This run uses the ASAP7 PDK with modified .lib files. The gates' delay, capacitance and power values were changed, so the results differ from those of the original ASAP7. The other PDK files (.lef, .gds, wire RC) are unchanged.

<file path="src/rtl/entropy_decode_ac_level_coefficients_pkg.sv">
// Shared ProRes AC-level VLC definitions: adaptive codebook table, decoder
// FSM states and fixed widths. The encoder side reuses the same table.
package entropy_decode_ac_level_coefficients_pkg;

  localparam int MAX_ZEROS_DEF = 16;
  localparam int LEVEL_W_DEF   = 32;
  localparam int V_W           = 20;
  localparam int SFX_W         = 24;

  // Sign bit value that marks a negative level
  localparam logic SIGN_NEG = 1'b1;

  typedef enum logic [2:0] {
    ST_PREFIX = 3'd0,
    ST_SUFFIX = 3'd1,
    ST_SIGN   = 3'd2,
    ST_OUT    = 3'd3,
    ST_ERROR  = 3'd4
  } state_e;

  typedef struct packed {
    logic [1:0] t;
    logic [1:0] k;
  } codebook_t;

  // Rice threshold T and exp-Golomb order k chosen by the previous level's magnitude
  function automatic codebook_t ac_level_codebook(input logic [V_W-1:0] prev);
    codebook_t cb;
    if (prev == V_W'(0)) begin
      cb.t = 2'd3;
      cb.k = 2'd2;
    end else if (prev == V_W'(1)) begin
      cb.t = 2'd2;
      cb.k = 2'd1;
    end else if (prev == V_W'(2)) begin
      cb.t = 2'd3;
      cb.k = 2'd1;
    end else if (prev == V_W'(3)) begin
      cb.t = 2'd0;
      cb.k = 2'd0;
    end else if (prev < V_W'(8)) begin
      cb.t = 2'd0;
      cb.k = 2'd1;
    end else begin
      cb.t = 2'd0;
      cb.k = 2'd2;
    end
    return cb;
  endfunction

endpackage

</file>
<file path="src/rtl/entropy_decode_ac_level_coefficients_codebook_select.sv">
// Combinational codebook lookup: previous level magnitude -> (T, k).
module entropy_decode_ac_level_coefficients_codebook_select
  import entropy_decode_ac_level_coefficients_pkg::*;
(
  input  logic [V_W-1:0] i_prev,
  output logic [1:0]     o_t,
  output logic [1:0]     o_k
);

  codebook_t w_cb;

  assign w_cb = ac_level_codebook(i_prev);
  assign o_t  = w_cb.t;
  assign o_k  = w_cb.k;

endmodule

</file>
<file path="src/rtl/entropy_decode_ac_level_coefficients.sv">
// Bit-serial ProRes AC level decoder: parses the adaptive Rice/exp-Golomb
// codeword and sign bit, then presents one signed nonzero level.
module entropy_decode_ac_level_coefficients
  import entropy_decode_ac_level_coefficients_pkg::*;
#(
  parameter int MAX_ZEROS = MAX_ZEROS_DEF,
  parameter int LEVEL_W   = LEVEL_W_DEF
) (
  input  logic               clk,
  input  logic               reset,
  input  logic               block_start,
  input  logic               bit_valid,
  input  logic               bit_in,
  output logic               bit_ready,
  output logic               level_valid,
  output logic [LEVEL_W-1:0] level,
  input  logic               level_ready,
  output logic               error
);

  // Wide enough for the prefix count and the longest suffix length (MAX_ZEROS + 2)
  localparam int ZW = $clog2(MAX_ZEROS + 3);

  state_e             r_state;
  logic               r_bit_ready;
  logic               r_level_valid;
  logic               r_error;
  logic [LEVEL_W-1:0] r_level;
  logic [V_W-1:0]     r_prev;
  logic [V_W-1:0]     r_v;
  logic [ZW-1:0]      r_z;
  logic [ZW-1:0]      r_cnt;
  logic [SFX_W-1:0]   r_m;

  logic [1:0]         w_t;
  logic [1:0]         w_k;
  logic               w_take;
  logic               w_rice;
  logic [ZW-1:0]      w_n;
  logic [SFX_W-1:0]   w_v;
  logic [LEVEL_W-1:0] w_mag;

  // prev only changes between codewords, so (T, k) stay fixed for a whole codeword
  entropy_decode_ac_level_coefficients_codebook_select u_codebook (
    .i_prev (r_prev),
    .o_t    (w_t),
    .o_k    (w_k)
  );

  assign w_take = bit_valid & r_bit_ready;
  assign w_rice = (r_z < ZW'(w_t));
  assign w_n    = r_z - ZW'(w_t) + ZW'(w_k);
  // r_m starts at 1 and collects suffix bits, so it already equals (1 << (e+k)) | b
  assign w_v    = w_rice ? SFX_W'(r_z)
                         : (SFX_W'(w_t) + r_m) - (SFX_W'(1) << w_k);
  assign w_mag  = LEVEL_W'(w_v) + LEVEL_W'(1);

  assign bit_ready   = r_bit_ready;
  assign level_valid = r_level_valid;
  assign level       = r_level;
  assign error       = r_error;

  // Codeword parser FSM with registered handshake outputs
  always_ff @(posedge clk or posedge reset) begin
    if (reset) begin
      r_state       <= ST_PREFIX;
      r_bit_ready   <= 1'b0;
      r_level_valid <= 1'b0;
      r_level       <= '0;
      r_error       <= 1'b0;
      r_prev        <= V_W'(1);
      r_v           <= '0;
      r_z           <= '0;
      r_cnt         <= '0;
      r_m           <= '0;
    end else if (block_start) begin
      r_state       <= ST_PREFIX;
      r_bit_ready   <= 1'b1;
      r_level_valid <= 1'b0;
      r_error       <= 1'b0;
      r_prev        <= V_W'(1);
      r_z           <= '0;
      r_cnt         <= '0;
      r_m           <= '0;
    end else begin
      case (r_state)
        ST_PREFIX: begin
          r_bit_ready <= 1'b1;
          if (w_take) begin
            if (bit_in == 1'b0) begin
              if (r_z == ZW'(MAX_ZEROS)) begin
                r_state     <= ST_ERROR;
                r_error     <= 1'b1;
                r_bit_ready <= 1'b0;
              end else begin
                r_z <= r_z + ZW'(1);
              end
            end else begin
              r_m <= SFX_W'(1);
              if (w_rice || (w_n == ZW'(0))) begin
                r_state <= ST_SIGN;
              end else begin
                r_state <= ST_SUFFIX;
                r_cnt   <= w_n;
              end
            end
          end
        end

        ST_SUFFIX: begin
          r_bit_ready <= 1'b1;
          if (w_take) begin
            r_m   <= {r_m[SFX_W-2:0], bit_in};
            r_cnt <= r_cnt - ZW'(1);
            if (r_cnt == ZW'(1)) begin
              r_state <= ST_SIGN;
            end else begin
              r_state <= ST_SUFFIX;
            end
          end
        end

        ST_SIGN: begin
          if (w_take) begin
            r_v           <= w_v[V_W-1:0];
            r_level       <= (bit_in == SIGN_NEG) ? (LEVEL_W'(0) - w_mag) : w_mag;
            r_level_valid <= 1'b1;
            r_bit_ready   <= 1'b0;
            r_state       <= ST_OUT;
          end else begin
            r_bit_ready <= 1'b1;
          end
        end

        ST_OUT: begin
          if (level_ready) begin
            r_level_valid <= 1'b0;
            r_bit_ready   <= 1'b1;
            r_prev        <= r_v;
            r_z           <= '0;
            r_state       <= ST_PREFIX;
          end else begin
            r_bit_ready <= 1'b0;
          end
        end

        ST_ERROR: begin
          r_error       <= 1'b1;
          r_bit_ready   <= 1'b0;
          r_level_valid <= 1'b0;
        end

        default: begin
          r_state       <= ST_PREFIX;
          r_bit_ready   <= 1'b0;
          r_level_valid <= 1'b0;
          r_z           <= '0;
        end
      endcase
    end
  end

endmodule

</file>
<file path="config.mk">
export PLATFORM = asap7
export DESIGN_NAME = entropy_decode_ac_level_coefficients
export DESIGN_NICKNAME = d
export VERILOG_FILES = /design/src/rtl/entropy_decode_ac_level_coefficients_pkg.sv /design/src/rtl/entropy_decode_ac_level_coefficients_codebook_select.sv /design/src/rtl/entropy_decode_ac_level_coefficients.sv
export SDC_FILE = /design/constraint.sdc
export NUM_CORES = 1
export LEC_CHECK = 0
export BUFFER_PORTS_ARGS = -buffer_cell BUFx3_ASAP7_75t_R
export CAP_MARGIN = 20
export CORE_ASPECT_RATIO = 0.6
export CORE_MARGIN = 1
export CORE_UTILIZATION = 50
export CORNER = WC
export CTS_BUF_LIST = BUFx8_ASAP7_75t_R BUFx16f_ASAP7_75t_R
export CTS_CLUSTER_SIZE = 20
export DETAILED_ROUTE_END_ITERATION = 8
export HOLD_SLACK_MARGIN = 5.0
export PLACE_DENSITY_LB_ADDON = 0.05
export SETUP_SLACK_MARGIN = 40.0
export SYNTH_ARGS = -nofsm -noshare
export SYNTH_HDL_FRONTEND = slang
export SYNTH_SLANG_ARGS = --single-unit
export WC_NLDM_LIB_FILES = /design/modified/asap7sc7p5t_AO_RVT_SS_nldm_211120.lib /design/modified/asap7sc7p5t_INVBUF_RVT_SS_nldm_220122.lib /design/modified/asap7sc7p5t_OA_RVT_SS_nldm_211120.lib /design/modified/asap7sc7p5t_SIMPLE_RVT_SS_nldm_211120.lib /design/modified/asap7sc7p5t_SEQ_RVT_SS_nldm_220123.lib
</file>
<file path="constraint.sdc">
# times in ps, capacitances in fF
create_clock -name clk -period 2510 [get_ports clk]
set_clock_uncertainty 20 [all_clocks]
set_input_delay 627.5 -clock clk [delete_from_list [all_inputs] [get_ports clk]]
set_output_delay 627.5 -clock clk [all_outputs]
set_load 10 [all_outputs]
</file>
<file path="asap7_excerpts/config.mk">
# From asap7/config.mk (excerpt)
# A value set with ?= is a default, which the design's own settings replace.
export DONT_USE_CELLS          = *x1p*_ASAP7* *xp*_ASAP7*
export DONT_USE_CELLS          += SDF* ICG*
export PLACE_DENSITY ?= 0.60
export MIN_ROUTING_LAYER       ?= M2
export MIN_CLK_ROUTING_LAYER   ?= M4
export MAX_ROUTING_LAYER       ?= M7
</file>
<file path="asap7_excerpts/tech.lef">
# From asap7/lef/asap7_tech_1x_201209.lef (excerpt)
LAYER M1
  TYPE ROUTING ;
  DIRECTION VERTICAL ;
  PITCH 0.036 ;
  WIDTH 0.018 ;
END M1
LAYER M2
  TYPE ROUTING ;
  DIRECTION HORIZONTAL ;
  WIDTH 0.018 ;
  PITCH 0.045 0.036 ;
END M2
LAYER M3
  TYPE ROUTING ;
  DIRECTION VERTICAL ;
  PITCH 0.036 ;
  WIDTH 0.018 ;
END M3
LAYER M4
  TYPE ROUTING ;
  DIRECTION HORIZONTAL ;
  PITCH 0.048 ;
  WIDTH 0.024 ;
END M4
LAYER M5
  TYPE ROUTING ;
  DIRECTION VERTICAL ;
  PITCH 0.048 ;
  WIDTH 0.024 ;
END M5
LAYER M6
  TYPE ROUTING ;
  DIRECTION HORIZONTAL ;
  PITCH 0.064 ;
  WIDTH 0.032 ;
END M6
LAYER M7
  TYPE ROUTING ;
  DIRECTION VERTICAL ;
  PITCH 0.064 ;
  WIDTH 0.032 ;
  TYPE ROUTING ;
  DIRECTION VERTICAL ;
END M7
# From asap7/lef/asap7sc7p5t_28_R_1x_220121a.lef (excerpt)
SITE asap7sc7p5t
  CLASS CORE ;
  SIZE 0.054 BY 0.270 ;
END asap7sc7p5t
</file>
<file path="asap7_excerpts/setRC.tcl">
# From asap7/setRC.tcl (excerpt)
# kohm/um and fF/um, for estimates until the routed wires are extracted.
set_layer_rc -layer M2 -resistance 4.62311E-02 -capacitance 1.84542E-01
set_layer_rc -layer M3 -resistance 3.63251E-02 -capacitance 1.53955E-01
set_layer_rc -layer M4 -resistance 2.03083E-02 -capacitance 1.89434E-01
set_layer_rc -layer M5 -resistance 1.93005E-02 -capacitance 1.71593E-01
set_layer_rc -layer M6 -resistance 1.18619E-02 -capacitance 1.76146E-01
set_layer_rc -layer M7 -resistance 1.25311E-02 -capacitance 1.47030E-01
set_wire_rc -signal -resistance 3.23151E-02 -capacitance 1.73323E-01
set_wire_rc -clock -resistance 5.13971E-02 -capacitance 1.44549E-01
</file>
<file path="asap7_excerpts/modified/cells.lib">
/* modified .lib: these are not the original PDK's values */
/* An excerpt, not the whole library; the values are the modified ones that the flow read. It holds,
   for a selection of cell families, the type with the most instances after synthesis (run 1). Some
   cells of the worst setup path after synthesis (run 1) are included. Delay tables are given for
   some arcs of that path, cut to the rows and columns near its slews and loads. Where several
   tables fit an arc's edges, the slowest sets its delay; tables that set no delay on this path are
   left out. Further tables are examples, with their first few index points only. All files have the
   units and conditions of the first. Everything else is left out. */
/* /design/modified/asap7sc7p5t_AO_RVT_SS_nldm_211120.lib (modified) */
library (asap7sc7p5t_AO_RVT_SS_nldm_211120) {
  delay_model : table_lookup;
  capacitive_load_unit (1,ff);
  leakage_power_unit : "1pW";
  time_unit : "1ps";
  voltage_unit : "1V";
  input_threshold_pct_fall : 50;
  input_threshold_pct_rise : 50;
  nom_voltage : 0.63;
  output_threshold_pct_fall : 50;
  output_threshold_pct_rise : 50;
  slew_lower_threshold_pct_fall : 10;
  slew_lower_threshold_pct_rise : 10;
  slew_upper_threshold_pct_fall : 90;
  slew_upper_threshold_pct_rise : 90;
  lu_table_template (delay_template_7x7_x1) {
    variable_1 : input_net_transition;
    variable_2 : total_output_net_capacitance;
  }
  cell (AO21x1_ASAP7_75t_R) {
    area : 0.08748;
    leakage_power () {
      value : 925.431;
    }
    pin (Y) {
      direction : output;
      function : "(A1 * A2) + (B)";
    }
    pin (A1) {
      direction : input;
      capacitance : 0.391025;
      rise_capacitance : 0.391025;
      fall_capacitance : 0.385366;
    }
    pin (A2) {
      direction : input;
      capacitance : 0.401472;
      rise_capacitance : 0.401291;
      fall_capacitance : 0.401472;
    }
    pin (B) {
      direction : input;
      capacitance : 0.402147;
      rise_capacitance : 0.399259;
      fall_capacitance : 0.402147;
    }
  }
  cell (AO22x1_ASAP7_75t_R) {
    area : 0.13122;
    pin (Y) {
      direction : output;
      function : "(A1 * A2) + (B1 * B2)";
      timing () {
        related_pin : "B1";
        timing_sense : positive_unate;
        timing_type : combinational;
        when : "(!A1 * A2 * B2)";
        cell_fall (delay_template_7x7_x1) {
          index_1 ("20, 40, 80");
          index_2 ("0.72, 1.44");
          values ( \
            "81.6732, 91.6671", \
            "94.2722, 104.317", \
            "115.394, 125.689" \
          );
        }
      }
    }
    pin (A1) {
      direction : input;
      capacitance : 0.264035;
      rise_capacitance : 0.264035;
      fall_capacitance : 0.262973;
    }
    pin (A2) {
      direction : input;
      capacitance : 0.289316;
      rise_capacitance : 0.287511;
      fall_capacitance : 0.289316;
    }
    pin (B1) {
      direction : input;
      capacitance : 0.281056;
      rise_capacitance : 0.281056;
      fall_capacitance : 0.27742;
    }
    pin (B2) {
      direction : input;
      capacitance : 0.30049;
      rise_capacitance : 0.30049;
      fall_capacitance : 0.30035;
    }
  }
}
/* /design/modified/asap7sc7p5t_INVBUF_RVT_SS_nldm_220122.lib (modified) */
library (asap7sc7p5t_INVBUF_RVT_SS_nldm_211120) {
  lu_table_template (delay_template_7x7_x1) {
    variable_1 : input_net_transition;
    variable_2 : total_output_net_capacitance;
  }
  power_lut_template (power_template_7x7_x1) {
    variable_1 : input_transition_time;
    variable_2 : total_output_net_capacitance;
  }
  cell (BUFx2_ASAP7_75t_R) {
    area : 0.0729;
    leakage_power () {
      value : 1565.3;
    }
    pin (Y) {
      direction : output;
      function : "A";
      timing () {
        related_pin : "A";
        timing_sense : positive_unate;
        timing_type : combinational;
        cell_rise (delay_template_7x7_x1) {
          index_1 ("10, 20, 40");
          index_2 ("1.44, 2.88, 5.76");
          values ( \
            "47.3476, 56.9261, 74.1362", \
            "53.8146, 63.3067, 80.7118", \
            "66.0636, 75.5926, 93.0139" \
          );
        }
      }
      internal_power () {
        related_pin : "A";
        rise_power (power_template_7x7_x1) {
          index_1 ("5, 10, 20");
          index_2 ("1.44, 2.88, 5.76");
          values ( \
            "0.102701, 0.107378, 0.111039", \
            "0.101281, 0.105802, 0.109502", \
            "0.098157, 0.101988, 0.105894" \
          );
        }
      }
    }
    pin (A) {
      direction : input;
      capacitance : 0.471045;
      rise_capacitance : 0.471045;
      fall_capacitance : 0.470929;
    }
  }
  cell (INVx1_ASAP7_75t_R) {
    area : 0.04374;
    leakage_power () {
      value : 671.8;
    }
    pin (Y) {
      direction : output;
      function : "!A";
      timing () {
        related_pin : "A";
        timing_sense : negative_unate;
        timing_type : combinational;
        cell_fall (delay_template_7x7_x1) {
          index_1 ("20, 40, 80, 160");
          index_2 ("0.72, 1.44, 2.88");
          values ( \
            "18.6498, 24.1685, 33.9622", \
            "25.1481, 32.9469, 44.6939", \
            "33.9144, 45.1569, 61.6389", \
            "45.8937, 61.4177, 84.1294" \
          );
        }
      }
    }
    pin (A) {
      direction : input;
      capacitance : 0.410924;
      rise_capacitance : 0.410924;
      fall_capacitance : 0.41046;
    }
  }
}
/* /design/modified/asap7sc7p5t_OA_RVT_SS_nldm_211120.lib (modified) */
library (asap7sc7p5t_OA_RVT_SS_nldm_211120) {
  lu_table_template (delay_template_7x7_x1) {
    variable_1 : input_net_transition;
    variable_2 : total_output_net_capacitance;
  }
  power_lut_template (power_template_7x7_x1) {
    variable_1 : input_transition_time;
    variable_2 : total_output_net_capacitance;
  }
  cell (OA211x2_ASAP7_75t_R) {
    area : 0.11664;
    pin (Y) {
      direction : output;
      function : "(A1 * B * C) + (A2 * B * C)";
      timing () {
        related_pin : "B";
        timing_sense : positive_unate;
        timing_type : combinational;
        when : "(A1 * A2 * C)";
        cell_fall (delay_template_7x7_x1) {
          index_1 ("20, 40, 80");
          index_2 ("1.44, 2.88");
          values ( \
            "100.75, 111.64", \
            "113.043, 123.925", \
            "139.645, 150.24" \
          );
        }
      }
    }
    pin (A1) {
      direction : input;
      capacitance : 0.371065;
      rise_capacitance : 0.369044;
      fall_capacitance : 0.371065;
    }
    pin (A2) {
      direction : input;
      capacitance : 0.39475;
      rise_capacitance : 0.39475;
      fall_capacitance : 0.394381;
    }
    pin (B) {
      direction : input;
      capacitance : 0.299252;
      rise_capacitance : 0.299252;
      fall_capacitance : 0.295147;
    }
    pin (C) {
      direction : input;
      capacitance : 0.307628;
      rise_capacitance : 0.307628;
      fall_capacitance : 0.301981;
    }
  }
  cell (OAI21x1_ASAP7_75t_R) {
    area : 0.11664;
    leakage_power () {
      value : 1145.53;
    }
    pin (Y) {
      direction : output;
      function : "(!A1 * !A2) + (!B)";
      internal_power () {
        related_pin : "B";
        when : "(!A1 * A2)";
        rise_power (power_template_7x7_x1) {
          index_1 ("5, 10");
          index_2 ("0.72, 1.44, 2.88");
          values ( \
            "0.177013, 0.179228, 0.181171", \
            "0.173866, 0.176076, 0.17921" \
          );
        }
      }
    }
    pin (A1) {
      direction : input;
      capacitance : 0.843157;
      rise_capacitance : 0.843157;
      fall_capacitance : 0.835154;
    }
    pin (A2) {
      direction : input;
      capacitance : 0.716981;
      rise_capacitance : 0.716981;
      fall_capacitance : 0.715449;
    }
    pin (B) {
      direction : input;
      capacitance : 0.957399;
      rise_capacitance : 0.956645;
      fall_capacitance : 0.957399;
    }
  }
}
/* /design/modified/asap7sc7p5t_SIMPLE_RVT_SS_nldm_211120.lib (modified) */
library (asap7sc7p5t_SIMPLE_RVT_SS_nldm_211120) {
  lu_table_template (delay_template_7x7_x1) {
    variable_1 : input_net_transition;
    variable_2 : total_output_net_capacitance;
  }
  cell (AND3x1_ASAP7_75t_R) {
    area : 0.08748;
    leakage_power () {
      value : 1492.72;
    }
    pin (Y) {
      direction : output;
      function : "(A * B * C)";
      timing () {
        related_pin : "C";
        timing_sense : positive_unate;
        timing_type : combinational;
        cell_rise (delay_template_7x7_x1) {
          index_1 ("40, 80, 160");
          index_2 ("0.72, 1.44");
          values ( \
            "44.9448, 51.3681", \
            "51.6019, 58.2051", \
            "61.7693, 68.6816" \
          );
        }
      }
    }
    pin (A) {
      direction : input;
      capacitance : 0.427961;
      rise_capacitance : 0.426696;
      fall_capacitance : 0.427961;
    }
    pin (B) {
      direction : input;
      capacitance : 0.398684;
      rise_capacitance : 0.398684;
      fall_capacitance : 0.391548;
    }
    pin (C) {
      direction : input;
      capacitance : 0.398068;
      rise_capacitance : 0.398068;
      fall_capacitance : 0.389552;
    }
  }
  cell (FAx1_ASAP7_75t_R) {
    area : 0.20412;
    leakage_power () {
      value : 3391.4;
    }
    pin (CON) {
      direction : output;
      function : "(!A * !B) + (!A * !CI) + (!B * !CI)";
    }
    pin (SN) {
      direction : output;
      function : "(A * B * !CI) + (A * !B * CI) + (!A * B * CI) + (!A * !B * !CI)";
      timing () {
        related_pin : "CI";
        timing_sense : non_unate;
        timing_type : combinational;
        cell_rise (delay_template_7x7_x1) {
          index_1 ("20, 40, 80");
          index_2 ("1.44, 2.88");
          values ( \
            "93.6416, 143.366", \
            "101.838, 152.14", \
            "116.927, 167.794" \
          );
        }
      }
    }
    pin (A) {
      direction : input;
      capacitance : 1.16018;
      rise_capacitance : 1.16018;
      fall_capacitance : 1.1579;
    }
    pin (B) {
      direction : input;
      capacitance : 1.26944;
      rise_capacitance : 1.26874;
      fall_capacitance : 1.26944;
    }
    pin (CI) {
      direction : input;
      capacitance : 0.963309;
      rise_capacitance : 0.960135;
      fall_capacitance : 0.963309;
    }
  }
  cell (NAND2x1_ASAP7_75t_R) {
    area : 0.08748;
    leakage_power () {
      value : 1060.7;
    }
    pin (Y) {
      direction : output;
      function : "(!A) + (!B)";
      timing () {
        related_pin : "A";
        timing_sense : negative_unate;
        timing_type : combinational;
        cell_rise (delay_template_7x7_x1) {
          index_1 ("5, 10");
          index_2 ("0.72, 1.44");
          values ( \
            "24.3049, 32.0116", \
            "26.9746, 34.7475" \
          );
        }
      }
    }
    pin (A) {
      direction : input;
      capacitance : 0.610433;
      rise_capacitance : 0.610433;
      fall_capacitance : 0.588997;
    }
    pin (B) {
      direction : input;
      capacitance : 0.610133;
      rise_capacitance : 0.610072;
      fall_capacitance : 0.610133;
    }
  }
  cell (NOR2x1_ASAP7_75t_R) {
    area : 0.08748;
    leakage_power () {
      value : 1203.75;
    }
    pin (Y) {
      direction : output;
      function : "(!A * !B)";
      timing () {
        related_pin : "A";
        timing_sense : negative_unate;
        timing_type : combinational;
        cell_rise (delay_template_7x7_x1) {
          index_1 ("5, 10");
          index_2 ("0.72, 1.44");
          values ( \
            "15.3392, 20.4543", \
            "17.1345, 22.2875" \
          );
        }
      }
    }
    pin (A) {
      direction : input;
      capacitance : 0.667546;
      rise_capacitance : 0.648295;
      fall_capacitance : 0.667546;
    }
    pin (B) {
      direction : input;
      capacitance : 0.678514;
      rise_capacitance : 0.678514;
      fall_capacitance : 0.677291;
    }
  }
  cell (OR3x1_ASAP7_75t_R) {
    area : 0.08748;
    leakage_power () {
      value : 1502.17;
    }
    pin (Y) {
      direction : output;
      function : "(A) + (B) + (C)";
    }
    pin (A) {
      direction : input;
      capacitance : 0.433851;
      rise_capacitance : 0.433851;
      fall_capacitance : 0.433267;
    }
    pin (B) {
      direction : input;
      capacitance : 0.403613;
      rise_capacitance : 0.398404;
      fall_capacitance : 0.403613;
    }
    pin (C) {
      direction : input;
      capacitance : 0.404025;
      rise_capacitance : 0.396967;
      fall_capacitance : 0.404025;
    }
  }
  cell (OR4x1_ASAP7_75t_R) {
    area : 0.10206;
    pin (Y) {
      direction : output;
      function : "(A) + (B) + (C) + (D)";
      timing () {
        related_pin : "D";
        timing_sense : positive_unate;
        timing_type : combinational;
        cell_fall (delay_template_7x7_x1) {
          index_1 ("20, 40, 80");
          index_2 ("0.72, 1.44");
          values ( \
            "90.7516, 100.355", \
            "95.5955, 105.21", \
            "103.928, 113.665" \
          );
        }
      }
    }
    pin (A) {
      direction : input;
      capacitance : 0.437651;
      rise_capacitance : 0.437651;
      fall_capacitance : 0.435424;
    }
    pin (B) {
      direction : input;
      capacitance : 0.402805;
      rise_capacitance : 0.39775;
      fall_capacitance : 0.402805;
    }
    pin (C) {
      direction : input;
      capacitance : 0.399624;
      rise_capacitance : 0.393378;
      fall_capacitance : 0.399624;
    }
    pin (D) {
      direction : input;
      capacitance : 0.414707;
      rise_capacitance : 0.40708;
      fall_capacitance : 0.414707;
    }
  }
  cell (TIEHIx1_ASAP7_75t_R) {
    area : 0.04374;
    leakage_power () {
      value : 0.756108;
    }
    pin (H) {
      direction : output;
      function : "1";
    }
  }
  cell (XNOR2x1_ASAP7_75t_R) {
    area : 0.17496;
    pin (Y) {
      direction : output;
      function : "(A * B) + (!A * !B)";
      timing () {
        related_pin : "B";
        timing_sense : positive_unate;
        timing_type : combinational;
        when : "A";
        cell_rise (delay_template_7x7_x1) {
          index_1 ("20, 40, 80");
          index_2 ("0.72, 1.44, 2.88");
          values ( \
            "48.8202, 53.8162, 62.4217", \
            "56.2348, 61.1765, 69.8262", \
            "68.0717, 73.2641, 82.173" \
          );
        }
      }
    }
    pin (A) {
      direction : input;
      capacitance : 1.05876;
      rise_capacitance : 1.04967;
      fall_capacitance : 1.05876;
    }
    pin (B) {
      direction : input;
      capacitance : 1.06546;
      rise_capacitance : 1.06108;
      fall_capacitance : 1.06546;
    }
  }
  cell (XNOR2x2_ASAP7_75t_R) {
    area : 0.16038;
    leakage_power () {
      value : 2853.57;
    }
    pin (Y) {
      direction : output;
      function : "(A * B) + (!A * !B)";
    }
    pin (A) {
      direction : input;
      capacitance : 0.685665;
      rise_capacitance : 0.685047;
      fall_capacitance : 0.685665;
    }
    pin (B) {
      direction : input;
      capacitance : 0.652681;
      rise_capacitance : 0.652681;
      fall_capacitance : 0.587972;
    }
  }
}
/* /design/modified/asap7sc7p5t_SEQ_RVT_SS_nldm_220123.lib (modified) */
library (asap7sc7p5t_SEQ_RVT_SS_nldm_220123) {
  lu_table_template (delay_template_7x7) {
    variable_1 : input_net_transition;
    variable_2 : total_output_net_capacitance;
  }
  power_lut_template (passive_power_template_7x1) {
    variable_1 : input_transition_time;
  }
  cell (DFFASRHQNx1_ASAP7_75t_R) {
    area : 0.37908;
    leakage_power () {
      value : 4885.36;
    }
    pin (QN) {
      direction : output;
      function : "IQN";
      timing () {
        related_pin : "CLK";
        timing_sense : non_unate;
        timing_type : rising_edge;
        cell_rise (delay_template_7x7) {
          index_1 ("5, 10");
          index_2 ("1.44, 2.88");
          values ( \
            "136.173, 158.15", \
            "139.2, 161.17" \
          );
        }
      }
    }
    pin (CLK) {
      direction : input;
      capacitance : 0.355865;
      rise_capacitance : 0.355865;
      fall_capacitance : 0.355385;
      internal_power () {
        when : "(!D * !RESETN * !SETN * !QN)";
        rise_power (passive_power_template_7x1) {
          index_1 ("5, 10, 20");
          values ( \
            "0.146465, 0.14538, 0.143662" \
          );
        }
      }
    }
    pin (D) {
      direction : input;
      capacitance : 0.432805;
      rise_capacitance : 0.432805;
      fall_capacitance : 0.427788;
    }
    pin (RESETN) {
      direction : input;
      capacitance : 0.5773;
      rise_capacitance : 0.5773;
      fall_capacitance : 0.574874;
    }
    pin (SETN) {
      direction : input;
      capacitance : 0.841656;
      rise_capacitance : 0.841656;
      fall_capacitance : 0.841238;
    }
    ff (IQN,IQNN) {
      clear : "!SETN";
      clocked_on : "CLK";
      next_state : "!D";
      preset : "!RESETN";
    }
  }
}
</file>
(results with the modified .lib)
# Word-level counts from Yosys, hierarchy flattened
# Index checks and enable logic that the tools add are counted.
word_totals:
  wordCells: 116
  out_inout_bits: 35
  regBits: 112
classes:
  shift: 1
  n_eq_ne: 22
  add_sub_neg: 8
  n_mux: 53
  bitwise: 2
  n_lt_le_gt_ge: 2
  n_reduce_logical: 18
ops:
  columns: ["op", "n"]
  rows:
  - ["2-to-1 mux 24 bit", 5]
  - ["2-to-1 mux 20 bit", 3]
  - ["2-to-1 mux 5 bit", 10]
  - ["case mux 24 bit (2 select lines)", 1]
  - ["== test 20 x 2 -> 1 bit (second input constant)", 2]
  - ["2-to-1 mux 32 bit", 1]
  - ["!= test 3 bit (second input constant)", 9]
  - ["subtractor 1 x 25 -> 26 bit (first input constant)", 1]
  - ["adder 24 x 1 -> 25 bit (second input constant)", 1]
  - ["adder 2 x 24 -> 24 bit", 1]
  - ["left shift 1 x 2 -> 24 bit (first input constant)", 1]
  - ["subtractor 24 bit", 1]
  - ["2-to-1 mux 3 bit", 7]
  - ["== test 20 x 1 -> 1 bit (second input constant)", 1]
  - ["zero test 20 bit", 1]
  - ["< comparator 20 x 4 -> 1 bit (second input constant)", 1]
  - ["2-to-1 mux 4 bit", 4]
  - ["case mux 3 bit (5 select lines)", 1]
  - ["case mux 5 bit (3 select lines)", 1]
  - ["2-to-1 mux 1 bit", 13]
  - ["case mux 5 bit (2 select lines)", 1]
  - ["AND reduction 5 bit", 2]
  - ["AND reduction 4 bit", 2]
  - ["== test 3 x 2 -> 1 bit (second input constant)", 2]
  - ["other kinds (28)", 34]

# Logic depth before layout (Yosys ltp)
# Gate-level depths: netlist (run 1).
logic_depth:
  depth_word: 15
  mapped_depth: 22
  depth_no_buf: 19

# By module
# A second synthesis (run 1) with hierarchy kept.
hier_totals:
  cells_unflattened: 988
  hier_area_um2: 123.361
by_module_without_submodules:
  columns: ["mod", "instances", "area_per_inst_um2", "cells_each"]
  rows:
  - ["entropy_decode_ac_level_coefficients", 1, 121.670, 972]
  - ["entropy_decode_ac_level_coefficients_codebook_select", 1, 1.691, 16]

# Least setup slack after synthesis (run 1)
# Ideal clock, no wire load.
synth_timing:
  path_type: "flip-flop to flip-flop"
  start: "reg r_prev[15]"
  end: "reg r_level[23] (netlist: level[23])"
  arrival_time_ps: 1685.8
  t_required_ps: 2432.3
  stages_incl_launch_ff: 23
  synth_period_minus_slack_ps: 1763.5
  path_buffers: 3
  slack_ps: 746.5
  path_cell_list: "DFFASRHQNx1 > AND3x1 > AND3x1 > BUFx2 > AND3x1 > BUFx2 > INVx1 > FAx1 > INVx1 > FAx1 > INVx2 > OR5x1 > OR4x1 > OA211x2 > AO21x1 > AO22x1 > AO32x1 > AOI211x1 > AND3x1 > AO31x2 > XNOR2x1 > AO21x1 > BUFx3"
synth_between:
  elab_chain_len: 12
synth_rtl:
  columns: ["element", "line", "text"]
  rows:
  - ["start, declared", "entropy_decode_ac_level_coefficients.sv:29", "logic [V_W-1:0] r_prev;"]
  - ["start signal, assigned", "entropy_decode_ac_level_coefficients.sv:139", "r_prev <= r_v;"]
  - ["< comparator 20 x 4 -> 1 bit", "entropy_decode_ac_level_coefficients_pkg.sv:41", "end else if (prev < V_W'(8)) begin"]
  - ["2-to-1 mux 2 bit", "entropy_decode_ac_level_coefficients_pkg.sv:41", null]
  - ["2-to-1 mux 4 bit", "entropy_decode_ac_level_coefficients_pkg.sv:38", "end else if (prev == V_W'(3)) begin"]
  - ["2-to-1 mux 4 bit", "entropy_decode_ac_level_coefficients_pkg.sv:35", "end else if (prev == V_W'(2)) begin"]
  - ["2-to-1 mux 4 bit", "entropy_decode_ac_level_coefficients_pkg.sv:32", "end else if (prev == V_W'(1)) begin"]
  - ["2-to-1 mux 4 bit *", "entropy_decode_ac_level_coefficients_pkg.sv:29", "if (prev == V_W'(0)) begin"]
  - ["parallel branches: the longest is 2 deep, another holds adder 2 x 24 -> 24 bit", null, null]
  - ["2-to-1 mux 24 bit *", "entropy_decode_ac_level_coefficients.sv:54", "assign w_v = w_rice ? SFX_W'(r_z)"]
  - ["adder 24 x 1 -> 25 bit *", "entropy_decode_ac_level_coefficients.sv:56", "assign w_mag = LEVEL_W'(w_v) + LEVEL_W'(1);"]
  - ["subtractor 1 x 25 -> 26 bit", "entropy_decode_ac_level_coefficients.sv:126", "r_level <= (bit_in == SIGN_NEG) ? (LEVEL_W'(0) - w_mag) : w_mag;"]
  - ["2-to-1 mux 32 bit *", "entropy_decode_ac_level_coefficients.sv:126", null]
  - ["end signal, assigned", "entropy_decode_ac_level_coefficients.sv:126", null]
  - ["end, declared", "entropy_decode_ac_level_coefficients.sv:28", "logic [LEVEL_W-1:0] r_level;"]
# Mark *: on every way between the ends.
# A chain may end at the register's enable or synchronous reset.

# Final worst setup path (run 1)
# Ends and elaborated chain as after synthesis.

# Cells and area after synthesis (run 1), for the excerpt's cell types
synth_cell_usage:
  columns: ["lib_cell", "n", "area_um2"]
  rows:
  - ["BUFx2", 122, 8.894]
  - ["DFFASRHQNx1", 106, 40.182]
  - ["INVx1", 96, 4.199]
  - ["NAND2x1", 64, 5.599]
  - ["AO21x1", 63, 5.511]
  - ["OAI21x1", 56, 6.532]
  - ["AND3x1", 52, 4.549]
  - ["OR3x1", 50, 4.374]
  - ["XNOR2x2", 34, 5.453]
  - ["NOR2x1", 33, 2.887]
  - ["OA211x2", 31, 3.616]
  - ["OR4x1", 12, 1.225]
  - ["FAx1", 6, 1.225]
  - ["AO22x1", 4, 0.525]
  - ["XNOR2x1", 3, 0.525]
  - ["TIEHIx1", 1, 0.044]
  - ["types not in the excerpt (31)", 242, 28.825]
  - ["all cells", 975, 124.163]

# Slew, load and delay along the worst setup path after synthesis (run 1)
# Ideal clock, no wire load.
synth_launch:
  path_type: "flip-flop to flip-flop"
  launch_clk_at_ps: 0.0
synth_path_arcs:
  columns: ["lib_cell", "arc", "edges", "in_slew_ps", "fanout", "load_fF", "arc_delay_ps", "t_out_ps"]
  rows:
  - ["DFFASRHQNx1", "CLK -> QN", "rise -> rise", 0.0, 3, 1.83, 139.1, 139.1]
  - ["AND3x1", "A -> Y", "rise -> rise", 76.9, 6, 2.83, 72.7, 211.8]
  - ["AND3x1", "A -> Y", "rise -> rise", 54.4, 1, 0.47, 47.4, 259.2]
  - ["BUFx2", "A -> Y", "rise -> rise", 19.4, 9, 3.73, 68.1, 327.2]
  - ["AND3x1", "A -> Y", "rise -> rise", 58.2, 1, 0.47, 48.3, 375.5]
  - ["BUFx2", "A -> Y", "rise -> rise", 19.6, 2, 1.68, 55.1, 430.7]
  - ["INVx1", "A -> Y", "rise -> fall", 33.1, 1, 1.27, 28.3, 458.9]
  - ["FAx1", "B -> CON", "fall -> rise", 29.4, 5, 2.19, 71.7, 530.7]
  - ["INVx1", "A -> Y", "rise -> fall", 128.0, 2, 1.57, 56.8, 587.5]
  - ["FAx1", "CI -> SN", "fall -> rise", 62.4, 2, 1.47, 111.4, 698.9]
  - ["INVx2", "A -> Y", "rise -> fall", 121.9, 4, 1.83, 41.9, 740.8]
  - ["OR5x1", "D -> Y", "fall -> fall", 47.4, 1, 0.41, 112.4, 853.2]
  - ["OR4x1", "D -> Y", "fall -> fall", 36.1, 1, 0.30, 89.0, 942.2]
  - ["OA211x2", "B -> Y", "fall -> fall", 28.4, 4, 2.12, 111.0, 1053.2]
  - ["AO21x1", "A1 -> Y", "fall -> fall", 49.1, 2, 0.96, 85.8, 1138.9]
  - ["AO22x1", "B1 -> Y", "fall -> fall", 36.2, 2, 0.94, 94.9, 1233.9]
  - ["AO32x1", "B1 -> Y", "fall -> fall", 40.3, 1, 0.69, 103.0, 1336.9]
  - ["AOI211x1", "C -> Y", "fall -> rise", 39.8, 2, 0.78, 54.5, 1391.4]
  - ["AND3x1", "C -> Y", "rise -> rise", 80.4, 2, 1.13, 55.4, 1446.7]
  - ["AO31x2", "A3 -> Y", "rise -> rise", 29.4, 1, 1.06, 67.4, 1514.1]
  - ["XNOR2x1", "B -> Y", "rise -> rise", 41.4, 1, 0.40, 54.5, 1568.6]
  - ["AO21x1", "A2 -> Y", "rise -> rise", 39.1, 1, 0.55, 65.5, 1634.1]
  - ["BUFx3", "A -> Y", "rise -> rise", 32.5, 1, 0.43, 51.7, 1685.8]
synth_path_end:
  arrival_time_ps: 1685.8
  t_required_ps: 2432.3
  slack_ps: 746.5

(results with the modified .lib)
==> results.py, run 1 <==
metrics = {
    "outcome": {
        "status": "finished clean",
    },
    "yosys": {
        "yosysSeqAreaShare_pct": 32.4,
        "synth_cells": 975,
        "synthDistinctLibCells": 47,
        "netlist_area_um2": 124,
        "yosys_warnings": 1,
        "syn_avg_cell_area_um2": 0.127,
        "synth-seq-cells": 106,
    },
    "clock_network": {
        "postCtsSetupBuffers": 0,
        "cts_buffer_depth": 2,
        "ctsResizeCount": 0,
        "clk_pin_slew_ps": 52,
        "clkSinkCount": 106,
        "h-tree-depth": 3,
        "numCtsBuffers": 9,
        "clkLatencyLatePin_ps": 161,
        "tritoncts": "built",
        "cts_hold_buf": 0,
        "root_buffer": "BUFx8",
    },
    "timing": {
        "maxSlewHeadroom_pct": 18.8,
        "hold_slack_ps": 118,
        "fmax_mhz": 558,
        "min_period_ps": 1792,
        "setup_tns_ps": 0,
        "worst_slew_pin_slew_ps": 260,
        "final_max_slew_viol_count": 0,
        "hold_viol_final": 0,
        "timing.final.crit_share_pct": 71.4,
        "rsz0062_at_grt": "false",
        "setup_viol": 0,
    },
    "min_path": {
        "holdPathStages": 1,
        "hp-class": "flop to flop",
    },
    "power_and_ir_drop": {
        "combPwrFrac_pct": 78.2,
        "power_frac_seq_pct": 13.3,
        "leakagePower_uw": 1.30,
        "worst_ir_drop_vdd_v": 0.000736,
        "p_clk_share_pct": 8.5,
        "swShare_pct": 54.7,
        "power_density_nw_per_um2": 2160,
        "p_switching_uw": 154,
        "p_int_uw": 126,
    },
    "floorplan": {
        "fp.dieH_um": 14.2,
        "die_w_um": 22.3,
        "die_area_um2": 317,
        "pin_count": 41,
        "core_um2": 241,
        "core.rowCount": 44,
        "start_util_pct": 51.5,
    },
    "worst_setup_path": {
        "crit_path_max_incr_delay_ps": 170,
        "cp_data_required_time_ps": 2602,
        "critPathKind": "flop to flop",
        "critPathMaxFanout": 6,
        "path_delay_family": "compound AO/OA/AOI/OAI gates",
        "crit_slowest_cell": "DFFASRHQNx1",
        "critPathBufInv": 2,
        "cp-end-kind": "flop",
        "arrival_ps": 1884,
        "crit_cells": 19,
        "crit_chain": "AND3x1 -> NAND3x1 -> OR3x1 -> NOR2x1 -> FAx1 -> INVx1 -> FAx1 -> INVx2 -> OR5x1 -> OR4x1 -> OA211x2 -> AO21x1 -> AO22x1 -> AO32x1 -> AOI211x1 -> AND3x1 -> AO31x2 -> XNOR2x1 -> AO21x1",
        "reg2regPathDepth": 19,
        "cp-start-kind": "flop",
    },
    "route": {
        "wl_per_cell_um": 2.40,
        "viasPerCell": 8.00,
        "num_vias": 8901,
        "drc": 0,
        "dr.pass1.iters": 4,
        "drt_wl_total_mm": 2.67,
        "wl_m2_mm": 1.25,
        "top_layer_used": "M5",
        "antenna_left": 0,
        "route.m3.wl_mm": 1.05,
        "first_iter_violations": 235,
        "m4RoutedLength_um": 335,
    },
    "grt": {
        "grt_start_max_net_pins": 61,
        "grt-ovfl-total": 0,
        "grt_pass1_wl_mm": 4.12,
        "gr-usage-all-layers_pct": 10.4,
        "grt_pass1_vias": 7304,
    },
    "cells_and_area": {
        "nNetsFinal": 1033,
        "drive_above_1_share_pct": 26.6,
        "fillers": 1328,
        "area_growth_syn_to_layout_pct": 4.76,
        "multi_input_area_um2": 69.7,
        "diodes": 0,
        "seqCellArea_um2": 40.2,
    },
    "run": {
        "maxCapViolCount": 0,
    },
    "place": {
        "port_buffers": 40,
        "place.gp.congestion": 0.593,
        "dp_hpwl_mm": 2.05,
    },
}
## sequential cells by signal (all words and copies together), names as in the netlist
name / cells
bit_ready: 1
level_valid: 1
r_cnt: 5
error: 1
level: 26
r_prev: 20
r_state: 3
r_m: 24
r_z: 5
r_v: 20
## power groups by stage
| stage | Sequential [µW] | Clock (µW) | Combinational, µW |
|---|---|---|---|
| final | 37.3 | 24.0 | 220 |
| after global routing | 37.9 | 25.8 | 234 |
| after CTS | 37.2 | 24.6 | 220 |
| after detailed placement | 37.8 | 0 | 219 |
| after global placement | 37.8 | 0 | 218 |
| after floorplan | 36.3 | 0 | 190 |
## worst register-to-register path, stage delays in order, from the launching register on
cell         delay (ps)
DFFASRHQNx1         170
AND3x1               79
NAND3x1              60
OR3x1               117
NOR2x1               32
FAx1                 63
INVx1                60
FAx1                145
INVx2                51
OR5x1               123
OR4x1                93
OA211x2             117
AO21x1               90
AO22x1               99
AO32x1              109
AOI211x1             61
AND3x1               59
AO31x2               70
XNOR2x1              56
AO21x1               67
## final timing paths
| check | start | end | slack, ps |
|---|---|---|---|
| max in group asynchronous | reset | r_prev[0] | 1711 |
| min reg2reg | r_v[19] | r_v[19] | 118 |
| min | r_v[19] | r_v[19] | 118 |
| max reg2reg | r_prev[15] | level[23] | 718 |
| max | r_prev[15] | level[23] | 718 |
| min in group asynchronous | reset | level[0] | 456 |
## kinds of logic (layout without fill, tap and decap cells)
group	count (synthesis)	count (layout)	synth area share, %
AOI/OAI and AO/OA	248	248	23.5
xor gates and xnor gates	46	46	5.99
adders and majority gates	7	7	1.09
buffers and inverters	231	176	11.5
DFF	106	106	32.4
other	1	106	0.0352
and+or+nand+nor	336	336	25.6
## routing by layer
layer	global-route usage, %	up-vias
M1	-	3279
M2	30.2	4979
M3	15.9	603
M4	3.57	40
M6	0	0
M5	1.50	0
M7	0	-
## cells in the mapped netlist (all sizes together)
library cell,n,share of area (%)
BUF,133,8.0
DFFASRHQN,106,32
INV,98,3.5
AO21,65,4.6
NAND2,65,4.6
OAI21,56,5.3
AND3,52,3.7
OR3,50,3.5
AND2,49,3.5
XNOR2,37,4.8
NOR2,33,2.3
OA21,32,2.6
OA211,31,2.9
AND4,26,2.2
AND5,16,1.8
AOI211,16,2.3
OR2,15,1.1
OR4,12,0.99
AOI21,11,1.0
OR5,11,1.0
XOR2,9,1.2
FA,6,0.99
NAND3,6,0.78
OAI22,6,0.70
AO221,5,0.60
AO22,4,0.42
AO31,4,0.75
AO32,4,0.38
AOI221,4,0.66
OA22,4,0.47
AOI22,3,0.35
OA31,2,0.35
MAJ,1,0.11
NOR3,1,0.13
OA33,1,0.12
TIEHI,1,0.035
## cells in the final DEF (no fill, tap or decap), types with 11 or more instances in the layout
cell	instances
OR5x1	11
OA211x2	31
DFFASRHQNx1	106
AND5x1	14
OAI21x1	56
OR3x1	50
BUFx3	62
AND2x2	49
INVx1	95
AND3x1	52
AO21x1	63
OR2x2	15
XNOR2x2	34
AOI21x1	11
AND4x1	21
OR4x1	12
NAND2x1	64
AOI211x1	16
OA21x2	32
NOR2x1	33
TIEHIx1	106
## cell type report
cell class / instances / share of cell area (%)
tie cells: 106 / 3.56
multi-input cells: 637 / 53.6
clock buffers: 11 / 1.70
inverters: 98 / 3.35
repair buffers: 63 / 4.28
well taps: 88 / 1.97
flip-flops and latches: 106 / 30.9
clock inverters: 4 / 0.650
## through the flow
stage	setup WS (ps)	util, %	instance area [µm²]	total power (µW)	std cells
finish	718	53.9	130	281	1113
global route	626	53.9	130	297	1113
CTS	722	53.9	130	282	1113
detailed placement	739	52.7	127	257	1098
global placement	757	52.7	127	256	1098
floorplan	747	-	129	227	1080
No activity file was read; power rests on OpenSTA's default activity.
==> inputs of run 2 (changes only) <==
Clock period 2510 ps to 1710 ps, I/O delays scaled along.
(results with the modified .lib)
==> results.py, run 2 (synthesis gave the netlist of run 1 again) <==
metrics = {
    "outcome": {
        "status": "finished clean",
    },
    "worst_setup_path": {
        "critPathMaxFanout": 4,
        "crit_path_start": "r_prev[3]",
        "cp-end-kind": "flop",
        "crit_chain": "AND4x2 -> NAND2x2 -> OR3x1 -> NOR2x1 -> FAx1 -> INVx1 -> FAx1 -> INVx2 -> OR5x1 -> OR4x1 -> OA211x2 -> AO21x1 -> AO22x2 -> AO32x1 -> AOI211x1 -> AND3x1 -> AO31x2 -> XNOR2x1 -> AO21x1",
        "r2r_slack_ps": 28,
        "worstReg2RegEnd": "level[23]",
        "critPathBufInv": 2,
        "crit_path_max_incr_delay_ps": 183,
        "arrival_ps": 1774,
        "path_delay_family": "compound AO/OA/AOI/OAI gates",
        "critPathKind": "flop to flop",
        "timing.rr.start": "r_prev[3]",
        "cp_data_required_time_ps": 1802,
        "cp-start-kind": "flop",
        "reg2regPathDepth": 19,
        "crit_slowest_cell": "DFFASRHQNx1",
    },
    "clock_network": {
        "clkSinkCount": 106,
        "clkLatencyLatePin_ps": 161,
        "h-tree-depth": 3,
        "cts_buffer_depth": 2,
        "numCtsBuffers": 9,
        "tritoncts": "built",
        "clk_pin_slew_ps": 52,
        "cts_hold_buf": 0,
        "root_buffer": "BUFx8",
    },
    "floorplan": {
        "pin_count": 41,
        "core.rowCount": 44,
        "fp.dieH_um": 14.2,
        "die_w_um": 22.3,
        "start_util_pct": 51.5,
        "die_area_um2": 317,
        "core_um2": 241,
    },
    "route": {
        "route.m3.wl_mm": 1.07,
        "first_iter_violations": 233,
        "num_vias": 9034,
        "top_layer_used": "M5",
        "m4RoutedLength_um": 296,
        "drc": 0,
        "antenna_left": 0,
        "dr.pass1.iters": 4,
        "wl_per_cell_um": 2.38,
        "viasPerCell": 7.94,
        "wl_m2_mm": 1.30,
        "drt_wl_total_mm": 2.70,
    },
    "timing": {
        "min_period_ps": 1682,
        "hold_viol_final": 0,
        "final_max_slew_viol_count": 0,
        "setup_viol": 0,
        "fmax_mhz": 594,
        "worst_slew_pin_slew_ps": 273,
        "maxSlewHeadroom_pct": 14.8,
        "timing.final.crit_share_pct": 98.4,
        "rsz0062_at_grt": "true",
    },
    "cells_and_area": {
        "largest_reg_flops": 26,
        "nNetsFinal": 1057,
        "drive_above_1_share_pct": 29.0,
        "post-route-util_pct": 55.1,
        "final_cell_mix": "106 x DFFASRHQNx1, 106 x TIEHIx1, 95 x INVx1",
        "area_growth_syn_to_layout_pct": 7.00,
        "fillers": 1350,
        "diodes": 0,
    },
    "min_path": {
        "min_from": "r_v[19]",
        "whs_endpoint": "r_v[19]",
        "hp-class": "flop to flop",
        "holdPathStages": 1,
    },
    "power_and_ir_drop": {
        "combPwrFrac_pct": 79.3,
        "p_clk_share_pct": 8.4,
        "worst_ir_drop_vdd_v": 0.00109,
        "swShare_pct": 52.9,
        "power_frac_seq_pct": 12.3,
        "leakagePower_uw": 1.35,
        "p_int_uw": 206,
        "finalPower_uw": 441,
        "power_density_nw_per_um2": 3320,
        "p_switching_uw": 233,
    },
    "grt": {
        "grt_pass1_vias": 7436,
        "grt-ovfl-total": 0,
        "grt_pass1_wl_mm": 4.17,
        "gr-usage-all-layers_pct": 10.5,
        "grt_start_max_net_pins": 49,
    },
    "place": {
        "port_buffers": 40,
        "place.gp.congestion": 0.589,
        "dp_hpwl_mm": 2.03,
    },
    "run": {
        "maxCapViolCount": 0,
    },
}
[run 2: area by class of cell]
type	instances	area (µm²)	area share (%)
clock buffer	12	2.39	1.80
clock inverter	4	0.816	0.615
inverter	98	4.37	3.29
multi-input combinational	637	70.2	52.9
sequential	106	40.2	30.2
tap	88	2.57	1.93
tie	106	4.64	3.49
timing repair buffer	87	7.67	5.77
[run 2: worst reg2reg max path: stages, from the launching register on]
cell and delay [ps]:
DFFASRHQNx1 183, AND4x2 90, NAND2x2 31, OR3x1 82
NOR2x1 26, FAx1 42, INVx1 54, FAx1 144
INVx2 46, OR5x1 100, OR4x1 91, OA211x2 121
AO21x1 87, AO22x2 95, AO32x1 104, AOI211x1 65
AND3x1 61, AO31x2 69, XNOR2x1 56, AO21x1 67
[run 2: worst max path at each step]
| stage | slack, ps | endpoint | cells past startpoint |
|---|---|---|---|
| final | 28 | level[23] | 19 |
| after global routing | -30 | level[23] | 19 |
| after CTS | 41 | level[23] | 19 |
| after detailed placement | 25 | level[23] | 19 |
| after global placement | 49 | level[23] | 19 |
| after floorplan | -0.9 | level[23] | 22 |
[run 2: timing repair]
action	4_1_cts	5_1_grt
setup buffers	9	12
pin swaps	5	24
gates resized for setup	0	8
setup endpoints to repair	1	5
[run 2: power groups by stage]
stage               Clock, µW  Combinational, µW  Sequential (µW)
floorplan                   0                280             53.2
finish                   36.9                350             54.5
global placement            0                322             55.4
CTS                      37.6                332             54.4
detailed placement          0                324             55.4
global route             39.4                369             55.5
[run 2: routing by layer]
| metal | vias to the layer above | global-route usage [%] |
|---|---|---|
| M4 | 45 | 2.99 |
| M2 | 5072 | 30.6 |
| M6 | 0 | 0 |
| M3 | 592 | 16.3 |
| M5 | 0 | 1.64 |
| M1 | 3325 | - |
| M7 | - | 0 |
[run 2: stage by stage]
step	cells	setup TNS [ps]	area (µm²)	setup WS (ps)	hold WS, ps
after detailed placement	1101	0	127	24.7	122
after global placement	1101	0	127	48.7	119
final	1138	0	133	27.5	123
after global routing	1138	-53.2	133	-30.5	125
after floorplan	1080	-0.946	129	-0.946	113
after CTS	1126	0	131	41.1	122
==> inputs of run 3 (changes only) <==
Settings changed: CTS_CLUSTER_DIAMETER from default to 5.
Clock period 1710 ps to 1890 ps, I/O delays scaled along.
(results with the modified .lib)
==> results.py, run 3 (synthesis gave the netlist of run 1 again) <==
metrics = {
    "route": {
        "antenna_left": 0,
        "first_iter_violations": 214,
        "viasPerCell": 7.96,
        "dr.pass1.iters": 4,
        "wl_per_cell_um": 2.40,
        "drc": 0,
        "drt_wl_total_mm": 2.69,
        "num_vias": 8890,
    },
    "min_path": {
        "hp-class": "flop to flop",
    },
    "floorplan": {
        "core_um2": 241,
        "die_w_um": 22.3,
        "die_area_um2": 317,
        "fp.dieH_um": 14.2,
        "core.rowCount": 44,
        "pin_count": 41,
        "start_util_pct": 51.5,
    },
    "cells_and_area": {
        "largest_reg_flops": 26,
        "nNetsFinal": 1037,
        "area_growth_syn_to_layout_pct": 4.64,
        "drive_above_1_share_pct": 26.9,
        "seqCellArea_um2": 40.2,
        "multi_input_area_um2": 69.7,
        "final_cell_mix": "106 x DFFASRHQNx1, 106 x TIEHIx1, 95 x INVx1",
        "fillers": 1322,
        "diodes": 0,
    },
    "power_and_ir_drop": {
        "p_clk_share_pct": 7.5,
        "swShare_pct": 55.3,
        "finalPower_uw": 370,
        "leakagePower_uw": 1.30,
        "p_switching_uw": 205,
        "worst_ir_drop_vdd_v": 0.000984,
        "p_int_uw": 164,
        "power_frac_seq_pct": 13.4,
        "power_density_nw_per_um2": 2850,
        "combPwrFrac_pct": 79.1,
    },
    "worst_setup_path": {
        "cp-end-kind": "flop",
        "critPathMaxFanout": 6,
        "crit_slowest_cell": "DFFASRHQNx1",
        "crit_chain": "AND3x1 -> NAND3x1 -> OR3x1 -> NOR2x1 -> FAx1 -> INVx2 -> FAx1 -> INVx2 -> OR5x1 -> OR4x1 -> OA211x2 -> AO21x1 -> AO22x1 -> AO32x1 -> AOI211x1 -> AND3x1 -> AO31x2 -> XNOR2x1 -> AO21x1",
        "cp-start-kind": "flop",
        "cp_data_required_time_ps": 1984,
        "critPathKind": "flop to flop",
        "crit_path_max_incr_delay_ps": 165,
        "arrival_ps": 1863,
    },
    "place": {
        "dpl_worst_slack_ps": 119,
        "dp_hpwl_mm": 2.06,
        "port_buffers": 40,
        "place.gp.congestion": 0.591,
    },
    "timing": {
        "fmax_mhz": 565,
        "worst_slew_pin_slew_ps": 256,
        "hold_slack_ps": 120,
        "hold_viol_final": 0,
        "timing.final.crit_share_pct": 93.6,
        "rsz0062_at_grt": "false",
        "min_period_ps": 1769,
        "maxSlewHeadroom_pct": 20.0,
        "final_max_slew_viol_count": 0,
        "setup_tns_ps": 0,
        "fin_ws_ps": 121,
        "setup_viol": 0,
    },
    "clock_network": {
        "clkSinkCount": 106,
        "clkLatencyLatePin_ps": 161,
        "root_buffer": "BUFx8",
        "clk_pin_slew_ps": 51,
        "h-tree-depth": 3,
        "tritoncts": "built",
        "numCtsBuffers": 9,
        "cts_buffer_depth": 2,
    },
    "outcome": {
        "status": "finished clean",
    },
    "grt": {
        "grt_start_max_net_pins": 61,
        "grt-ovfl-total": 0,
        "grt_pass1_wl_mm": 4.12,
        "gr-usage-all-layers_pct": 10.5,
        "grt_pass1_vias": 7366,
    },
    "run": {
        "maxCapViolCount": 0,
    },
}
[run 3: timing repair]
| item | CTS | global route |
|---|---|---|
| setup buffers | 0 | 3 |
| setup endpoints to repair | 0 | 1 |
| hold buffers | 0 | 0 |
| gates resized for setup | 0 | 1 |
[run 3: final timing paths]
path,start,to,slack [ps],cells after the start
setup / recovery,r_prev[15],level[23],121,19
hold / removal,r_v[19],r_v[19],120,1
hold reg to reg,r_v[19],r_v[19],120,1
setup reg to reg,r_prev[15],level[23],121,19
min in group asynchronous,reset,level[0],302,2
max in group asynchronous,reset,r_prev[0],1248,3
[run 3: layout make-up]
| type | count | share of cell area, % |
|---|---|---|
| Tie cell | 106 | 3.57 |
| Tap cell | 88 | 1.98 |
| Clock buffer | 9 | 1.21 |
| Sequential cell | 106 | 30.9 |
| Inverter | 98 | 3.37 |
| Clock inverter | 6 | 0.752 |
| Multi-Input combinational cell | 637 | 53.6 |
| Timing Repair Buffer | 67 | 4.56 |
[run 3: routing by layer]
metal	wire, µm	vias up	track usage (%)
M1	-	3288	-
M2	1260	4980	29.9
M3	1050	583	16.2
M4	338	37	3.71
M5	32	2	1.66
M6	0	0	0
M7	0	-	0
[run 3: per-stage QoR]
stage | instance area, µm² | utilization (%) | instances
global placement | 127 | 52.7 | 1099
CTS | 130 | 53.7 | 1114
floorplan | 129 | - | 1080
global route | 130 | 53.9 | 1117
detailed placement | 127 | 52.7 | 1099
finish | 130 | 53.9 | 1117
[run 3: power by group through the flow]
stage / Combinational, µW / Clock, µW / Sequential, µW
after global placement: 290 / 0 / 50.1
after CTS: 291 / 28.4 / 49.3
after floorplan: 253 / 0 / 48.2
after global routing: 310 / 30.3 / 50.4
final: 292 / 27.9 / 49.4
after detailed placement: 290 / 0 / 50.1
[run 3: critical path, delay by kind of cell, from the launching register on]
kind	cells	cell delay, ps
buffers and inverters	2	95
flip-flops	1	165
adder cells (fa/ha/maj)	2	209
AND/OR/NAND/NOR	7	552
XOR/XNOR	1	56
AO/OA/AOI/OAI	7	622
